===== src/rtl/seed_f_sequencer.sv =====
// SEED round F-function sequencer: drives three dependent evaluations through a
// shared, arbitrated G unit and performs the mod-2^32 additions between them.
module seed_f_sequencer #(
  parameter int G_LAT = 0
) (
  input  logic        clk,
  input  logic        rst_n,
  input  logic        in_valid,
  output logic        in_ready,
  input  logic [31:0] in_c,
  input  logic [31:0] in_d,
  input  logic [31:0] in_k0,
  input  logic [31:0] in_k1,
  output logic        out_valid,
  input  logic        out_ready,
  output logic [31:0] out_c,
  output logic [31:0] out_d,
  output logic        g_req,
  input  logic        g_gnt,
  output logic [31:0] g_x,
  input  logic [31:0] g_y
);

  localparam logic [2:0] IDLE = 3'd0;
  localparam logic [2:0] G1   = 3'd1;
  localparam logic [2:0] G2   = 3'd2;
  localparam logic [2:0] G3   = 3'd3;
  localparam logic [2:0] DONE = 3'd4;

  logic [2:0]  state;
  logic [31:0] a, b, t, u;
  logic [31:0] outC, outD;
  logic        waitFlag;
  logic        inG, fire, capture;

  function automatic logic [31:0] addMod(input logic [31:0] x, input logic [31:0] y);
    return x + y;
  endfunction

  always_comb begin
    inG   = (state == G1) || (state == G2) || (state == G3);
    g_req = inG && !waitFlag;
    fire  = g_req && g_gnt;
    // With a registered G unit the result is taken at the end of the wait cycle.
    capture = (G_LAT == 0) ? fire : (inG && waitFlag);
    case (state)
      G1:      g_x = a ^ b;
      G2:      g_x = addMod(t, a);
      G3:      g_x = addMod(u, t);
      default: g_x = '0;
    endcase
  end

  assign in_ready  = (state == IDLE);
  assign out_valid = (state == DONE);
  assign out_c     = outC;
  assign out_d     = outD;

  always_ff @(posedge clk or negedge rst_n) begin
    if (!rst_n) begin
      state    <= IDLE;
      a        <= '0;
      b        <= '0;
      t        <= '0;
      u        <= '0;
      outC     <= '0;
      outD     <= '0;
      waitFlag <= 1'b0;
    end else begin
      case (state)
        IDLE: begin
          if (in_valid) begin
            a     <= in_c ^ in_k0;
            b     <= in_d ^ in_k1;
            state <= G1;
          end
        end
        G1, G2, G3: begin
          if (capture) begin
            waitFlag <= 1'b0;
            case (state)
              G1: begin
                t     <= g_y;
                state <= G2;
              end
              G2: begin
                u     <= g_y;
                state <= G3;
              end
              default: begin
                outD  <= g_y;
                outC  <= addMod(g_y, u);
                state <= DONE;
              end
            endcase
          end else if (fire) begin
            waitFlag <= 1'b1;
          end
        end
        DONE: begin
          if (out_ready) state <= IDLE;
        end
        default: state <= IDLE;
      endcase
    end
  end

endmodule


===== config.mk =====
export PLATFORM = asap7
export DESIGN_NAME = seed_f_sequencer
export DESIGN_NICKNAME = d
export VERILOG_FILES = /design/src/rtl/seed_f_sequencer.sv
export SDC_FILE = /design/constraint.sdc
export NUM_CORES = 1
export LEC_CHECK = 0
export BUFFER_PORTS_ARGS = -buffer_cell BUFx2_ASAP7_75t_R
export CAP_MARGIN = 25
export CORE_MARGIN = 1.2
export CORE_UTILIZATION = 50
export CORNER = BC
export CTS_BUF_LIST = BUFx8_ASAP7_75t_R BUFx16f_ASAP7_75t_R
export DETAILED_ROUTE_END_ITERATION = 8
export PLACE_DENSITY_LB_ADDON = 0.15
export SYNTH_ARGS = -nofsm -noshare
export SYNTH_HDL_FRONTEND = slang
export SYNTH_SLANG_ARGS = --single-unit

===== constraint.sdc =====
# times in ps, capacitances in fF
create_clock -name clk -period 570 [get_ports clk]
set_input_delay 85.5 -clock clk [delete_from_list [all_inputs] [get_ports clk]]
set_output_delay 85.5 -clock clk [all_outputs]
set_load 2 [all_outputs]

==> results of run 1 <==
sequential cells by signal, summed over array words and instances, names as in the netlist:
name / cells
a: 32
b: 32
out_c: 32
out_d: 32
state: 3
t: 32
u: 32
synthesized netlist by cell type, drive strengths merged (19+ instances only):
library cell,count
AOI21,19
AND2,142
AO32,35
OR4,20
INV,143
XOR2,123
OR3,30
AND5,24
OA21,108
NOR2,74
OR2,45
NAND2,108
AND3,51
XNOR2,68
DFFASRHQN,195
AND4,41
BUF,108
AO21,193
MAJ,36
OA211,23
OA31,34
metrics by stage:
stage               setup slack (ps)  utilization, %
global placement               79.70           56.37
global route                  0.3296           58.11
CTS                            4.847           58.04
detailed placement             76.01           56.37
floorplan                      126.3               -
finish                         2.547           58.11
worst paths after layout:
| path | end | startpoint | slack [ps] |
|---|---|---|---|
| max | g_x[21] | state[0]$_DFFE_PN0P_ | 3 |
| min | state[2]$_DFFE_PN0P_ | out_ready | 32 |
| max reg2reg | t[18]$_DFFE_PN0P_ | state[0]$_DFFE_PN0P_ | 153 |
| min reg2reg | a[17]$_DFFE_PN0P_ | a[17]$_DFFE_PN0P_ | 47 |
| max in group asynchronous | u[12]$_DFFE_PN0P_ | rst_n | 374 |
| min in group asynchronous | out_d[30]$_DFFE_PN0P_ | rst_n | 48 |
logic make-up after synthesis:
kind of cell             after synthesis  share of synthesized area [%]
flip-flops                           195                          31.78
other                                  1                        0.01881
buffers and inverters                251                          6.388
XOR/XNOR                             191                          13.20
AND/OR/NAND/NOR                      565                          22.62
AO/OA/AOI/OAI                        476                          23.78
adder cells (fa/ha/maj)               38                          2.207
timing repair:
item                                    4_1_cts  5_1_grt
endpoints found under the setup margin        0       13
gates resized for setup                       0       17
setup buffers                                 0        0
where the power goes:
| part | internal [uW] | switching [uW] |
|---|---|---|
| registers | 879 | 283 |
| clock network | 306 | 232 |
| logic | 2110 | 1900 |
tightest hold or removal path: cells and delay by family:
kind	cells	cell delay [ps]
AO/OA/AOI/OAI	1	17
buffers and inverters	2	18
final cells by class:
cell class,instances,area (um2)
fillers,2484,192.0
flip-flops and latches,195,73.92
tie cells,195,8.529
clock buffers,19,5.657
inverters,143,6.444
multi-input cells,1270,143.8
well taps,158,4.607
clock inverters,12,2.027
repair buffers,281,21.35
routing by layer:
| layer | GRT usage (%) | vias to the layer above | routed length, um |
|---|---|---|---|
| M4 | 4.269 | 142 | 655 |
| M7 | 0 | - | 0 |
| M6 | 0 | 0 | 0 |
| M1 | - | 6513 | - |
| M2 | 29.98 | 9768 | 2357 |
| M3 | 19.84 | 1147 | 2379 |
| M5 | 3.067 | 0 | 176 |
==> results_dict.tcl, run 1 <==
set metrics [dict create \
    final_design_area_no_fill_um2 266.4 \
    rr_worst_depth 7 \
    cts_buffers 17 \
    ant_nets 0 \
    async_flop_share_pct 100.0 \
    clock.fmax_mhz 1762 \
    slowest_stage "DFFASRHQNx1" \
    drv_slew 0 \
    ios 264 \
    cts_root_buf "BUFx8" \
    h-tree-depth 4 \
    diodes 0 \
    cap_violations 0 \
    path_class "flip-flop to primary output" \
    crit_family "simple AND/OR/NAND/NOR gates" \
    hold_path_class "input pin to flip-flop" \
    vdd_ir_drop_max_mv 6.713 \
    rsz0062_at_grt "false" \
    wl_per_cell_um 2.450 \
    clock_latency_ps 77 \
    cts_max_path_buffers 2 \
    synth_seq_cells 195 \
    slowest_delay_ps 52 \
    timing.hold.ws_ps 32.02 \
    fin_crit_sh_pct 99.55 \
    ys_types 43 \
    critical_path_depth 12 \
    final_cells 2273 \
    hold_violations 0 \
    clock-sinks 195 \
    grt_start_max_net_pins 108 \
    cp.buffers_inverters 3 \
    cts.clk_slew.worst_paths_ps 13 \
    fin_skew_ps 25.00 \
    die_x_um 23.97 \
    cpMostUsedCell "OR4x1" \
    die_h_um 23.97 \
    nNetsFinal 2270 \
    drc 0 \
    via_count 17570 \
    crit_arrival_ps 482 \
    power_density_nw_per_um2 21440 \
    placed_area_um2 258.4 \
    area_delta_synth_final_pct 14.53 \
    routabilityCongestion 0.6150 \
    tritoncts "done" \
    worst_setup_path_start_kind "flip-flop" \
    grt_first_pass_wirelength_mm 8.554 \
    synth.area.top_cells "DFFASRHQNx1 (32%), XOR2x2 (8.5%), AO21x1 (7.3%)" \
    dpl.hpwl_mm 4.350 \
    cts_hold_buf 0 \
    layout_common_cells "BUFx2 (262), DFFASRHQNx1 (195), TIEHIx1 (195)" \
    synth.avg_cell_area_um2 0.1355 \
    synth_warnings 1 \
    grt_usage_pct 11.53 \
    layout_min_cycle_time_ps 567.5 \
    slew_headroom_pct 18.52 \
    dp.cells 2242 \
    netlist_area_um2 232.6 \
    portBuffers 263 \
    drive_gt1_share_pct 43.31 \
    p_leak_uw 0.1550 \
    power_uw 5712 \
    layout.cells.most_common "BUFx2" \
    fin_tns_setup_ps 0 \
    status "complete, no violations" \
    hold_depth 3 \
    synth_flop_cell "DFFASRHQNx1" \
    viasPerCell 7.730 \
    synth_top_area_share_pct 31.78 \
    synthCells 1717 \
    dr.pass1.iters 4 \
    setup_viol 0 \
    start_util_pct 50.73 \
    global_route.overflow_total 0 \
    ys_seq_area_share_pct 31.78 \
    die-area_um2 574.4 \
    required_ps 485 \
    drt_iter0_drc 553 \
    cp-end-kind "primary output" \
    rows 79 \
    worst_pin_slew_ps 260.7 \
    cp_max_fo 45 \
    wl_mm 5.568 \
    path_cells "INVx4 > BUFx4 > AND5x1 > OR4x1 > OR5x1 > OR4x1 > OA211x2 > OR3x1 > AND2x4 > XNOR2x1 > AO32x1 > BUFx2" \
    synth_area_leader_cell "DFFASRHQNx1" \
    core_um2 458.4 \
    grt_pass1_vias 15628 \
]
No activity file was read; power rests on OpenSTA's default activity.
==> run 2: changes to the inputs <==
- PLACE_DENSITY_LB_ADDON: 0.15 -> 0.08
==> run 2 against run 1 <==
Core utilization is 0.054 points lower. Combinational power hardly changed. Fmax is 1.3% higher. Sequential power hardly changed. Highest routed layer is now M6. Sequential cell count stayed put. Total power is 0.16% lower. Wire length is 0.79% higher. Register-to-register slack better by 42 ps. Sequential share of layout area hardly changed. Non-clock buffer count is 1 lower. Final cell count hardly changed.
==> results_dict.tcl, run 2 (synthesis gave the netlist of run 1 again) <==
set metrics [dict create \
    ant_nets 0 \
    diodes 0 \
    die_x_um 23.97 \
    path_cells "BUFx6f > OR3x1 > AO21x1 > OR2x2 > FAx1 > AND5x1 > AOI21x1 > AO21x1 > AND5x1 > OA21x2 > OA211x2 > XNOR2x1 > AO32x1 > BUFx2" \
    required_ps 485 \
    nNetsFinal 2269 \
    drv_slew 0 \
    grt_first_pass_wirelength_mm 8.569 \
    worst_pin_slew_ps 223.7 \
    cp_max_fo 53 \
    rr_endpoint "t[18]$_DFFE_PN0P_" \
    wl_m3_mm 2.447 \
    cp-end-kind "primary output" \
    layout_min_cycle_time_ps 560.4 \
    die_h_um 23.97 \
    wl_per_cell_um 2.470 \
    ios 264 \
    grt_pass1_vias 15361 \
    viasPerCell 7.760 \
    clock_latency_ps 64 \
    wl_m2_mm 2.351 \
    power_uw 5702 \
    vdd_ir_drop_max_mv 6.621 \
    final_cells 2272 \
    tritoncts "done" \
    slowest_delay_ps 46 \
    dp.cells 2240 \
    grt_usage_pct 11.58 \
    start_util_pct 50.73 \
    drc 0 \
    slew_headroom_pct 30.10 \
    worst_setup_path_start_kind "flip-flop" \
    routabilityCongestion 0.6000 \
    pre_cts_ws_ps 93.78 \
    rows 79 \
    crit_family "compound AO/OA/AOI/OAI gates" \
    dpl.hpwl_mm 4.387 \
    fin_crit_sh_pct 98.32 \
    grt_start_max_net_pins 86 \
    power_density_nw_per_um2 21430 \
    r2r_slack_ps 196 \
    cts_root_buf "BUFx8" \
    r2r_start "state[2]$_DFFE_PN0P_" \
    layout_common_cells "BUFx2 (262), DFFASRHQNx1 (195), TIEHIx1 (195)" \
    core_um2 458.4 \
    dr_wl_m4_um 647 \
    cts_buffers 17 \
    cts_hold_buf 0 \
    cts_max_path_buffers 2 \
    layout.cells.most_common "BUFx2" \
    path_class "flip-flop to primary output" \
    cap_violations 0 \
    fin_skew_ps 8.071 \
    rr_worst_depth 6 \
    slowest_stage "DFFASRHQNx1" \
    hold_violations 0 \
    clock-sinks 195 \
    dr.pass1.iters 4 \
    wl_mm 5.612 \
    portBuffers 263 \
    drt_iter0_drc 578 \
    hold_path_class "input pin to asynchronous set/reset pin" \
    clock.fmax_mhz 1784 \
    fillers 2544 \
    cts.clk_slew.worst_paths_ps 13 \
    fin_tns_setup_ps 0 \
    die-area_um2 574.4 \
    drive_gt1_share_pct 43.19 \
    status "complete, no violations" \
    cp.buffers_inverters 2 \
    timing.final.ws_setup_ps 9.601 \
    via_count 17631 \
    area_delta_synth_final_pct 14.42 \
    h-tree-depth 4 \
    multi_input_area_um2 143.8 \
    global_route.overflow_total 0 \
    crit_arrival_ps 475 \
    rsz0062_at_grt "false" \
    timing.hold.ws_ps 30.52 \
    p_leak_uw 0.1544 \
    regArea_um2 73.92 \
    setup_viol 0 \
]
## run 2: worst max path at each step
stage,start,to,slack [ps],cells after the start
3_3_place_gp,state[0]$_DFFE_PN0P_,g_x[28],98,14
6_report,state[0]$_DFFE_PN0P_,g_x[26],10,14
3_5_place_dp,state[0]$_DFFE_PN0P_,g_x[28],94,14
5_1_grt,state[1]$_DFFE_PN0P_,g_x[28],6,14
4_1_cts,state[0]$_DFFE_PN0P_,g_x[28],22,14
2_1_floorplan,state[1]$_DFFE_PN0P_,g_x[22],126,16
## run 2: worst register-to-register path, stage delays in order (launching register included)
cell	delay [ps]
DFFASRHQNx1	55
BUFx6f	41
AND3x1	111
BUFx3	46
NAND2x1	62
NAND2x1	24
OA21x2	18
## run 2: final cells by class
class / count / share of cell area (%)
Inverter: 143 / 2.400
Tie cell: 195 / 3.205
Multi-Input combinational cell: 1270 / 54.05
Sequential cell: 195 / 27.78
Timing Repair Buffer: 280 / 7.927
Clock buffer: 18 / 2.060
Tap cell: 158 / 1.731
Clock inverter: 13 / 0.8547
## run 2: report_power, final
group | switching [uW] | internal (uW)
logic | 1910 | 2110
registers | 283 | 879
clock network | 231 | 293
total | 2420 | 3280
## run 2: stage by stage
step / cell area, um2 / util, %
floorplan: 241.1 / -
global placement: 258.3 / 56.34
detailed placement: 258.3 / 56.34
CTS: 266.0 / 58.03
global route: 266.1 / 58.05
finish: 266.1 / 58.05
## run 2: timing repair
item,4_1_cts,5_1_grt
setup buffers,0,1
resized for setup,0,0
setup endpoints to repair,0,1
## run 2: metal layers
layer  up-vias  global-route usage [%]  share of wire [%]
M1        6512                       -                  -
M2        9770                   29.60                 42
M3        1209                   20.35                 44
M4         136                   4.487                 12
M5           4                   2.875                2.9
M6           0                       0              0.018
M7           -                       0                  0
